File: src/rtl/pwm_speed_ramp_if.sv
// Target-speed command channel into the PWM speed ramp: valid/ready handshake
// carrying an 8-bit requested speed.
interface pwm_speed_ramp_if;
  localparam int unsigned SPEED_W = 8;

  logic               cmd_valid;
  logic               cmd_ready;
  logic [SPEED_W-1:0] cmd_speed;

  modport master (output cmd_valid, output cmd_speed, input  cmd_ready);
  modport slave  (input  cmd_valid, input  cmd_speed, output cmd_ready);
endinterface

File: src/rtl/pwm_speed_ramp.sv
// Slew-rate limiter feeding the PWM speed generator: clamps accepted targets
// and walks speed_out toward them by STEP once per tick, with emergency stop.
module pwm_speed_ramp #(
  parameter int unsigned TICK_DIV  = 607,
  parameter int unsigned STEP      = 4,
  parameter int unsigned MAX_SPEED = 199
) (
  input  logic                   clk,
  input  logic                   rst,
  pwm_speed_ramp_if.slave        cmd,
  input  logic                   estop,
  output logic [7:0]             speed_out,
  output logic                   at_target,
  output logic                   busy
);
  localparam int unsigned SPEED_W = 8;
  localparam int unsigned CNT_W   = 16;
  localparam int unsigned SUM_W   = SPEED_W + 1;

  typedef enum logic [1:0] {IDLE, UP, DOWN, STOP} state_t;

  state_t             state_q, state_d;
  logic [SPEED_W-1:0] speed_q, speed_d;
  logic [SPEED_W-1:0] target_q, target_d;
  logic [CNT_W-1:0]   tick_cnt;
  logic               tick;
  logic               accept;
  logic [SPEED_W-1:0] clamped;
  logic [SUM_W-1:0]   up_sum;
  logic signed [SUM_W-1:0] dn_diff;

  assign tick          = (tick_cnt == CNT_W'(TICK_DIV - 1));
  assign cmd.cmd_ready = !rst && !estop && (state_q != STOP);
  assign accept        = cmd.cmd_valid && cmd.cmd_ready;
  assign clamped       = (cmd.cmd_speed > SPEED_W'(MAX_SPEED)) ? SPEED_W'(MAX_SPEED)
                                                               : cmd.cmd_speed;
  // Step arithmetic one bit wider so neither direction can wrap.
  assign up_sum        = {1'b0, speed_q} + SUM_W'(STEP);
  assign dn_diff       = $signed({1'b0, speed_q}) - $signed(SUM_W'(STEP));

  assign speed_out = speed_q;
  assign at_target = (state_q == IDLE);
  assign busy      = (state_q == UP) || (state_q == DOWN);

  // State register, free-running tick counter and datapath registers.
  always_ff @(posedge clk) begin
    if (rst) begin
      state_q  <= IDLE;
      speed_q  <= '0;
      target_q <= '0;
      tick_cnt <= '0;
    end else begin
      state_q  <= state_d;
      speed_q  <= speed_d;
      target_q <= target_d;
      tick_cnt <= tick ? '0 : tick_cnt + CNT_W'(1);
    end
  end

  // Next state, target capture and per-tick step.
  always_comb begin
    state_d  = state_q;
    speed_d  = speed_q;
    target_d = target_q;

    if (estop) begin
      state_d  = STOP;
      speed_d  = '0;
      target_d = '0;
    end else begin
      if (state_q == STOP)          state_d = IDLE;
      else if (speed_q < target_q)  state_d = UP;
      else if (speed_q > target_q)  state_d = DOWN;
      else                          state_d = IDLE;

      if (accept) target_d = clamped;

      if (tick && (state_q == UP)) begin
        speed_d = (up_sum > {1'b0, target_q}) ? target_q : up_sum[SPEED_W-1:0];
      end else if (tick && (state_q == DOWN)) begin
        speed_d = (dn_diff < $signed({1'b0, target_q})) ? target_q
                                                         : dn_diff[SPEED_W-1:0];
      end
    end
  end
endmodule
File: src/flat_wrapper.sv
// flat-port wrapper written by rule: the top's interface ports become plain ports
module pwm_speed_ramp_flat 
#(
  parameter int unsigned TICK_DIV  = 607,
  parameter int unsigned STEP      = 4,
  parameter int unsigned MAX_SPEED = 199
)
  (clk, rst, estop, speed_out, at_target, busy, cmd_cmd_valid, cmd_cmd_speed, cmd_cmd_ready);
  pwm_speed_ramp_if cmd_i ();
  input  logic clk;
  input  logic rst;
  input  logic estop;
  output logic [7:0] speed_out;
  output logic at_target;
  output logic busy;
  input wire logic [$bits(cmd_i.cmd_valid)-1:0] cmd_cmd_valid;
  input wire logic [$bits(cmd_i.cmd_speed)-1:0] cmd_cmd_speed;
  output wire logic [$bits(cmd_i.cmd_ready)-1:0] cmd_cmd_ready;
  assign cmd_i.cmd_valid = cmd_cmd_valid;
  assign cmd_i.cmd_speed = cmd_cmd_speed;
  assign cmd_cmd_ready = cmd_i.cmd_ready;
  pwm_speed_ramp #(.TICK_DIV(TICK_DIV), .STEP(STEP), .MAX_SPEED(MAX_SPEED)) u_core (.clk(clk), .rst(rst), .cmd(cmd_i), .estop(estop), .speed_out(speed_out), .at_target(at_target), .busy(busy));
endmodule
File: config.mk
export PLATFORM = ihp-sg13g2
export DESIGN_NAME = pwm_speed_ramp_flat
export DESIGN_NICKNAME = d
export VERILOG_FILES = /design/src/rtl/pwm_speed_ramp_if.sv /design/src/rtl/pwm_speed_ramp.sv /design/src/flat_wrapper.sv
export SDC_FILE = /design/constraint.sdc
export NUM_CORES = 1
export LEC_CHECK = 0
export CORE_MARGIN = 20
export CORE_UTILIZATION = 55
export CTS_CLUSTER_SIZE = 7
export DETAILED_ROUTE_END_ITERATION = 10
export DONT_BUFFER_PORTS = 1
export MAX_ROUTING_LAYER = Metal4
export PLACE_DENSITY = 0.77
export SLEW_MARGIN = 10
export SYNTH_ARGS = -nofsm -noshare
export SYNTH_HDL_FRONTEND = slang
export SYNTH_SLANG_ARGS = --single-unit
File: constraint.sdc
create_clock -name clk -period 2.4 [get_ports clk]
set_input_delay 0.24 -clock clk [delete_from_list [all_inputs] [get_ports clk]]
set_output_delay 0.24 -clock clk [all_outputs]
set_load 0.01 [all_outputs]
==> flow_summary.json, run 1 <==
{
  "power_density_nw_per_um2": 233.0,
  "finalCritPeriodShare_pct": 80.32,
  "die_width_um": 131.4,
  "post-route-drc-count": 0,
  "postCtsSetupBuffers": 0,
  "dr.max_layer_used": "Metal4",
  "grt_max_degree": 9,
  "dr_wl_metal3_mm": 4.043,
  "io-pin-count": 23,
  "finalHoldViolCount": 0,
  "clock-sinks": 34,
  "cp.arrival_ps": 2020,
  "path_delay_family": "simple AND/OR/NAND/NOR gates",
  "p_leak_nw": 195.5,
  "rsz0062_at_grt": "false",
  "critical-path-slowest-cell": "nand4_1",
  "cts_tree": "built",
  "clock_tree.buffer_depth": 2,
  "n_antenna_cell": 0,
  "holdBufCountCts": 0,
  "grt_antenna_before_repair": 0,
  "synth_area_sq_um": 4590,
  "post_route_cells_drive_above_1_share_pct": 4.103,
  "die-area_sq_um": 17250,
  "ant_nets": 0,
  "worst-path-buf-inv": 1,
  "holdCritPathClass": "input pin to register",
  "synth_cell_types": 32,
  "fmax_mhz": 518.7,
  "vias": 2390,
  "cts.htree.levels": 3,
  "maxSlewViolCount": 0,
  "route.metal4.wl_um": 282,
  "crit_start": "u_core.speed_out[2]",
  "final_util_pct": 62.80,
  "wl_per_cell_um": 21.57,
  "syn_avg_cell_area_sq_um": 13.38,
  "yosysWarnings": 1,
  "clk_latency_ps": 240,
  "cts.repair.resized": 0,
  "crit_type": "register to register",
  "start_util_pct": 58.20,
  "metal2_length_mm": 4.085,
  "dp_slack_ps": 510.1,
  "place.gp.congestion": 0.6464,
  "vias_per_cell": 6.128,
  "grt_pass1_wl_mm": 13.48,
  "setup_tns_ps": 0,
  "hpwlAfterDp_mm": 6.680,
  "grtUsageTotal_pct": 9.403,
  "numCtsBuffers": 9,
  "crit_path_max_fanout": 8,
  "dieHeight_um": 131.4,
  "grt_pass1_vias": 2350,
  "fin_skew_ps": 10.31,
  "n_tap_cell": 0,
  "cts.clk_slew.worst_paths_ps": 50,
  "wirelength_mm": 8.412,
  "path_cells": "buf_1 -> nor2_1 -> nand4_1 -> nand4_1 -> nand4_1 -> a221oi_1 -> a221oi_1 -> a221oi_1",
  "fanout_violations": 0,
  "coreArea_sq_um": 7887,
  "drtIter0Drc": 102,
  "syn2layout_area_growth_pct": 7.905,
  "synth-seq-cells": 34,
  "seq_area_frac_synth_pct": 36.29,
  "vdd_drop_max_uv": 3561,
  "r2r-start": "u_core.speed_out[2]",
  "setup_violations": 0,
  "first_pass_iters": 4,
  "layout_setup_ws_ps": 472.2,
  "hold_ws_ps": 73.08,
  "outcome": "complete, no violations",
  "drv_cap": 0,
  "syn_inst": 343,
  "root_buffer": "buf_4",
  "grt-ovfl-total": 0,
  "worst_pin_slew_ps": 405.8,
  "io_buffers": 0,
  "fp-row-count": 23,
  "period_minus_slack_ps": 1928,
  "slew_headroom_pct": 83.82,
  "min_from": "rst",
  "cp-start-kind": "register",
  "required_ps": 2500,
  "cpPeakStageDelay_ps": 360,
  "nets": 398,
  "worstSetupEndpointType": "register"
}
worst paths after layout:
kind              slack, ps  depth (start not counted)             endpoint
setup / recovery        470                          8  u_core.speed_out[4]
hold / removal           70                          1    u_core.state_q[1]
setup reg to reg        470                          8  u_core.speed_out[4]
hold reg to reg         320                          2   u_core.target_q[6]
final cells by class:
| type | instances | area [sq um] |
|---|---|---|
| Clock buffer | 9 | 130.6 |
| Clock inverter | 6 | 32.66 |
| Fill cell | 450 | 2934 |
| Inverter | 21 | 114.3 |
| Multi-Input combinational cell | 268 | 2633 |
| Sequential cell | 34 | 1666 |
| Tie cell | 34 | 246.8 |
| Timing Repair Buffer | 18 | 130.6 |
flip-flops by register name (all words and copies together), names as in the netlist:
name,count
u_core.speed_out,8
u_core.state_q,2
u_core.target_q,8
u_core.tick_cnt,16
metrics by stage:
step	cell area, sq um	total power [W]	std cells
4_1_cts	4953	0.001160	390
5_1_grt	4953	0.001191	390
6_report	4953	0.001154	390
2_1_floorplan	4830	0.0008553	376
3_3_place_gp	4790	0.0008721	375
3_5_place_dp	4790	0.0008731	375
cell usage after synthesis:
cell      number  area (sq um)
and3_1         2         25.40
buf_4          1         14.52
or2_1          6         54.43
nor4_1         7         76.20
buf_2          5         45.36
buf_1         12         87.09
nand2b_1      11         99.79
and2_1         6         54.43
nand3_1       16         145.2
nor2b_1        8         72.58
nand4_1       12         130.6
tiehi          1         7.258
nor3_1        13         117.9
a22oi_1        8         86.79
xnor2_1        9         130.6
a21oi_1       19         172.4
nor4_2         2         43.55
and4_1         5         72.58
nand2_1       32         232.2
a21oi_2        1         14.52
a21o_1         2         25.40
inv_1         21         114.3
o21ai_1       30         272.2
xor2_1        12         174.2
buf_8          1         23.59
nor2_1        46         333.8
nor2_2         2         21.77
nor2b_2        2         25.40
dfrbpq_1      34          1666
or4_1          2         29.03
a221oi_1      14         203.2
mux2_1         1         18.14
placed cells by master, fill, tap and decap left out, types with 2 or more instances in the layout:
master,netlist,routed
nand4_1,12,12
a221oi_1,14,14
and3_1,2,2
nand3_1,16,16
or2_1,6,6
tiehi,1,34
and2_1,6,6
nor3_1,13,13
inv_1,21,27
and4_1,5,5
a22oi_1,8,8
xnor2_1,9,9
buf_4,1,9
nor2b_2,2,2
or4_1,2,2
nor2_2,2,2
nand2b_1,11,11
nor4_1,7,7
buf_1,12,18
a21oi_1,19,19
o21ai_1,30,30
nand2_1,32,32
a21o_1,2,2
dfrbpq_1,34,34
nor2_1,46,46
nor2b_1,8,8
xor2_1,12,12
nor4_2,2,2
where the power goes:
part           total (W)  switching (W)  internal (W)
Clock           0.000289       0.000144      0.000145
Combinational  0.0000744      0.0000499     0.0000245
Sequential      0.000791     0.00000976      0.000781
routing by layer:
| metal | vias to the layer above | track usage (%) |
|---|---|---|
| Metal4 | 0 | 0.1899 |
| Metal2 | 1053 | 15.60 |
| Metal3 | 56 | 11.67 |
| Metal5 | - | - |
| Metal1 | 1281 | - |
logic make-up after synthesis:
kind of cell	share of synthesized area [%]
AO/OA/AOI/OAI	16.87
XOR/XNOR	6.641
buffers and inverters	6.206
flip-flops	36.29
multiplexers	0.3953
other	0.1581
AND/OR/NAND/NOR	33.44
Note: power is estimated with default switching activity, not from simulation.
==> run 2: changes to the inputs <==
PLACE_DENSITY = 0.8   (was 0.77)
clock period = 1.6 ns   (was 2.4 ns; I/O delays follow)
==> run 2 against run 1 <==
Net effect: final cell count rose by 17%; critical path type unchanged; worst setup slack got worse by 460 ps; first-iteration DRC count rose by 87%; die area did not move; cell area rose by 13%.
==> flow_summary.json, run 2 (synthesis results as in run 1) <==
{
  "placed_area_sq_um": 5211,
  "place.gp.congestion": 0.6775,
  "fin_skew_ps": 11.38,
  "syn2layout_area_growth_pct": 21.98,
  "post_route_cells_drive_above_1_share_pct": 11.79,
  "clock_tree.buffer_depth": 2,
  "setup_violations": 0,
  "dieHeight_um": 131.4,
  "cp.arrival_ps": 1690,
  "post-route-drc-count": 0,
  "clk_latency_ps": 230,
  "path_cells": "buf_1 -> nor2b_2 -> a21oi_2 -> o21ai_1 -> nand4_1 -> o21ai_1 -> nor2_2 -> buf_2 -> a22oi_1 -> a21oi_1",
  "setup_tns_ps": 0,
  "n_antenna_cell": 0,
  "power_w": 0.001764,
  "fmax_mhz": 631.0,
  "rrSetupSlack_ps": 20,
  "crit_top_cell": "o21ai_1",
  "grtUsageTotal_pct": 10.93,
  "outcome": "complete, no violations",
  "start_util_pct": 58.20,
  "vdd_drop_max_uv": 4676,
  "largest_reg_flops": 16,
  "maxSlewViolCount": 0,
  "io-pin-count": 23,
  "fp-row-count": 23,
  "io_buffers": 0,
  "die_width_um": 131.4,
  "top_register": "u_core.tick_cnt",
  "n_tap_cell": 0,
  "final_cell_mix": "buf_1 (67), nor2_1 (44), tiehi (34)",
  "clock-sinks": 34,
  "wirelength_mm": 9.843,
  "die-area_sq_um": 17250,
  "rsz0062_at_grt": "true",
  "numCtsBuffers": 9,
  "fanout_violations": 0,
  "cpPeakStageDelay_ps": 200,
  "grt_pass1_wl_mm": 15.76,
  "vias": 2815,
  "crit_type": "register to register",
  "final_cell_area_sq_um": 5599,
  "cts.clk_slew.worst_paths_ps": 50,
  "cts_tree": "built",
  "holdCritPathClass": "input pin to register",
  "worst_pin_slew_ps": 267.4,
  "final_common_cell": "buf_1",
  "worstSetupEndpointType": "register",
  "grt_pass1_vias": 2685,
  "cp-start-kind": "register",
  "ant_nets": 0,
  "grt_antenna_before_repair": 0,
  "finalCritPeriodShare_pct": 99.05,
  "period_minus_slack_ps": 1585,
  "vias_per_cell": 6.146,
  "critical-path-slowest-cell": "dfrbpq_1",
  "coreArea_sq_um": 7887,
  "drv_cap": 0,
  "cts.htree.levels": 3,
  "root_buffer": "buf_4",
  "finalHoldViolCount": 0,
  "first_pass_iters": 5,
  "nets": 466,
  "grt_max_degree": 9,
  "grt-ovfl-total": 0,
  "hpwlAfterDp_mm": 7.494,
  "slew_headroom_pct": 89.34,
  "fillers": 371,
  "drtIter0Drc": 191,
  "power_density_nw_per_um2": 315.1,
  "wl_per_cell_um": 21.49,
  "required_ps": 1700,
  "crit_path_max_fanout": 6,
  "hold_ws_ps": 40.09,
  "p_leak_nw": 171.7
}
## run 2: changes by cell type in the layout (fill, tap and decap cells not counted), sizes merged
cell | before | now
buf | 27 | 94
dlygate4sd3 | 0 | 1
## run 2: where the power goes
| group | switching, W | internal, W |
|---|---|---|
| Sequential | 0.0000154 | 0.00117 |
| Combinational | 0.0000815 | 0.0000492 |
| Clock | 0.000230 | 0.000218 |
| Total | 0.000327 | 0.00144 |
## run 2: what timing repair did
item | 4_1_cts | 5_1_grt
gates resized for setup | 5 | 26
hold buffers | 0 | 1
pin swaps | 5 | 17
setup buffers | 4 | 7
endpoints found under the hold margin | 0 | 1
endpoints found under the setup margin | 6 | 7
## run 2: final cells by class
type	instances	area (sq um)	area share, %
clock buffer	9	130.6	2.333
clock inverter	6	32.66	0.5833
multi-input combinational	268	2711	48.41
timing repair buffer	86	691.3	12.35
sequential	34	1673	29.88
inverter	21	114.3	2.041
tie	34	246.8	4.407
## run 2: final timing paths
| check | from | to | cells after the start |
|---|---|---|---|
| worst max-delay path | u_core.target_q[0] | u_core.speed_out[3] | 10 |
| worst min-delay path | cmd_cmd_speed[1] | u_core.target_q[1] | 2 |
| worst max register to register | u_core.target_q[0] | u_core.speed_out[3] | 10 |
| worst min register to register | u_core.tick_cnt[6] | u_core.tick_cnt[6] | 2 |
## run 2: layer usage
metal	routed length [um]	global-route usage, %
Metal2	4706	19.01
Metal3	4492	12.87
Metal4	645	0.2712
Metal5	0	-
## run 2: through the flow
step,cells,worst slack (ps),util (%)
detailed placement,431,-57.66,66.07
CTS,450,2.806,68.76
global placement,431,-36.53,66.07
floorplan,376,144.2,-
finish,458,15.18,70.99
global route,458,-101.5,70.99
## run 2: worst max-delay path, delay by kind of cell, from the launching register on
family	cells	cell delay [ps]
compound gates	5	610
simple gates	3	440
flops	1	200
buf+inv	2	200
==> run 3: changes to the inputs <==
ABC_AREA = 1   (was default)
==> run 3 against run 2 <==
Net effect: final cell count decreased by 14%; cell area decreased by 15%; worst setup slack improved by 77 ps; global-route usage decreased by 1.8 points; critical path type unchanged; clock skew decreased by 5.3 ps; clock power decreased by 5.6%.
==> flow_summary.json, run 3 <==
{
  "netlist.top_cell.by_area": "dfrbpq_1",
  "power_w": 0.001708,
  "min_from": "cmd_cmd_speed[3]",
  "fanout_violations": 0,
  "syn_inst": 316,
  "slew_headroom_pct": 91.71,
  "post-route-drc-count": 0,
  "io-pin-count": 23,
  "wl_per_cell_um": 19.08,
  "n_antenna_cell": 0,
  "grt_antenna_before_repair": 0,
  "fillers": 397,
  "ant_nets": 0,
  "post_route_cells_drive_above_1_share_pct": 14.47,
  "required_ps": 1710,
  "finalCritPeriodShare_pct": 94.24,
  "fmax_mhz": 663.2,
  "clk_latency_ps": 220,
  "p_leak_nw": 164.3,
  "finalHoldViolCount": 0,
  "fin_skew_ps": 6.057,
  "drtIter0Drc": 106,
  "grt_pass1_wl_mm": 11.69,
  "final_common_cell": "nand2_1",
  "hpwlAfterDp_mm": 5.871,
  "yosysWarnings": 1,
  "io_buffers": 0,
  "first_pass_iters": 5,
  "coreArea_sq_um": 7145,
  "outcome": "complete, no violations",
  "numCtsBuffers": 9,
  "worst-path-buf-inv": 2,
  "yosysTopAreaCellShare_pct": 40.84,
  "synth_area_sq_um": 4079,
  "syn_avg_cell_area_sq_um": 12.91,
  "cts.htree.levels": 3,
  "synthTopCellsByArea": "dfrbpq_1 (41%), nand2_1 (11%), nor2_1 (8.0%), inv_1 (5.3%), nor3_1 (5.3%)",
  "final_cell_mix": "nand2_1 (52), inv_1 (46), nor2_1 (43)",
  "period_minus_slack_ps": 1508,
  "die-area_sq_um": 15910,
  "synth-seq-cells": 34,
  "maxSlewViolCount": 0,
  "final-instance-count-excl-fill": 394,
  "power_density_nw_per_um2": 359.8,
  "synth_most_common_cell": "nand2_1",
  "worstSetupEndpointType": "register",
  "critical-path-slowest-cell": "dfrbpq_2",
  "path_delay_family": "simple AND/OR/NAND/NOR gates",
  "vias": 2108,
  "die_width_um": 126.1,
  "root_buffer": "buf_4",
  "min_to": "u_core.target_q[3]",
  "clock_tree.buffer_depth": 2,
  "syn2layout_area_growth_pct": 16.37,
  "seq_area_frac_synth_pct": 40.84,
  "crit_type": "register to register",
  "multiInputGateArea_sq_um": 2130,
  "cp-start-kind": "register",
  "placedCellCount": 361,
  "grt_max_degree": 9,
  "grt_pass1_vias": 1997,
  "setup_violations": 0,
  "grt-ovfl-total": 0,
  "cts_tree": "built",
  "netlist_top_cells_count": "nand2_1 (60), nor2_1 (45), inv_1 (40), dfrbpq_1 (34), nor3_1 (24)",
  "rrSetupSlack_ps": 90,
  "r2r_end": "u_core.speed_out[2]",
  "vias_per_cell": 5.350,
  "vdd_drop_max_uv": 11010,
  "n_tap_cell": 0,
  "wirelength_mm": 7.517,
  "synth_cell_types": 29,
  "place.gp.congestion": 0.6038,
  "start_util_pct": 57.08,
  "cp.arrival_ps": 1620,
  "drv_cap": 0,
  "worst_pin_slew_ps": 207.8,
  "crit_path_max_fanout": 5,
  "cts.clk_slew.worst_paths_ps": 40,
  "grtUsageTotal_pct": 9.100,
  "hold_depth": 2,
  "rsz0062_at_grt": "true",
  "holdCritPathClass": "input pin to register",
  "path_cells": "nand3_1 -> buf_4 -> nor2_2 -> nand2_1 -> nor2_2 -> nor2_1 -> a22oi_1 -> nand2_1 -> nand2_2 -> nand3_1 -> buf_1 -> nand3_1 -> nand2_1 -> nor2_1 -> nor2_1",
  "dieHeight_um": 126.1,
  "clock-sinks": 34,
  "critical_path_cell_count": 15,
  "cpPeakStageDelay_ps": 240,
  "largest_reg_flops": 16,
  "r2r-start": "u_core.speed_out[2]",
  "top_register": "u_core.tick_cnt",
  "reg2reg_depth": 15,
  "ys.flop_type": "dfrbpq_1",
  "fp-row-count": 22,
  "nets": 402,
  "register_area_sq_um": 1677
}
==> run 3: cell count changes in the layout (fill, tap and decap cells not counted), sizes merged, moves of 11 or more <==
cell / change
a221oi: -13
xor2: -12
buf: -52
o21ai: -17
inv: +23
nor3: +11
nand2: +33
==> run 3: worst register-to-register path, stage delays in order, from the launching register on <==
cell and delay, ps:
dfrbpq_2 240, nand3_1 90, buf_4 100, nor2_2 70
nand2_1 100, nor2_2 80, nor2_1 40, a22oi_1 90
nand2_1 80, nand2_2 60, nand3_1 130, buf_1 110
nand3_1 40, nand2_1 50, nor2_1 60, nor2_1 40
==> run 3: how the worst max path moves through the flow <==
stage                                    from                   to  slack [ps]
after floorplan           u_core.speed_out[2]  u_core.speed_out[3]         140
after global placement    u_core.speed_out[3]  u_core.speed_out[3]          30
after detailed placement  u_core.speed_out[3]  u_core.speed_out[3]         -60
after CTS                 u_core.speed_out[3]  u_core.speed_out[3]          10
after global routing      u_core.speed_out[2]  u_core.speed_out[1]         -20
final                     u_core.speed_out[2]  u_core.speed_out[2]          90
==> run 3: per-layer routing <==
| layer | routed length, um | GRT usage, % |
|---|---|---|
| Metal4 | 285 | 0.09014 |
| Metal2 | 4396 | 18.03 |
| Metal5 | 0 | - |
| Metal3 | 2834 | 9.160 |
==> run 3: final cells by class <==
class | instances | share of cell area (%)
Timing Repair Buffer | 34 | 5.963
Tie cell | 34 | 5.199
Inverter | 44 | 5.199
Sequential cell | 34 | 35.32
Multi-Input combinational cell | 233 | 44.88
Clock buffer | 9 | 2.752
Clock inverter | 6 | 0.6881
==> run 3: through the flow <==
step	cell area, sq um	utilization (%)	setup slack [ps]	hold WS (ps)	setup TNS, ps
after floorplan	4318	-	135.6	212.7	0
after global placement	4360	61.02	30.69	218.8	0
after detailed placement	4360	61.02	-61.83	231.0	-170.2
after CTS	4558	63.79	10.28	44.22	0
after global routing	4746	66.43	-23.05	34.64	-63.12
final	4746	66.43	92.18	58.95	0
==> run 3: kinds of logic after synthesis <==
| group | count (synthesis) | share of synthesized area [%] |
|---|---|---|
| DFF | 34 | 40.84 |
| buffers and inverters | 48 | 7.919 |
| AOI/OAI and AO/OA | 43 | 10.14 |
| and+or+nand+nor | 182 | 38.08 |
| xor gates and xnor gates | 8 | 2.847 |
| other | 1 | 0.1779 |
==> run 3: where the power goes <==
| group | switching, W | internal, W |
|---|---|---|
| Sequential | 0.0000123 | 0.00117 |
| Combinational | 0.0000687 | 0.0000361 |
| Clock | 0.000205 | 0.000217 |
==> run 3: timing repair <==
action                                  in CTS  in global routing
hold buffers                                 1                  0
setup buffers                                1                 17
pin swaps                                    1                  7
cloned                                       0                  0
gates resized for setup                      1                 19
endpoints found under the setup margin       4                 11
endpoints found under the hold margin        2                  0
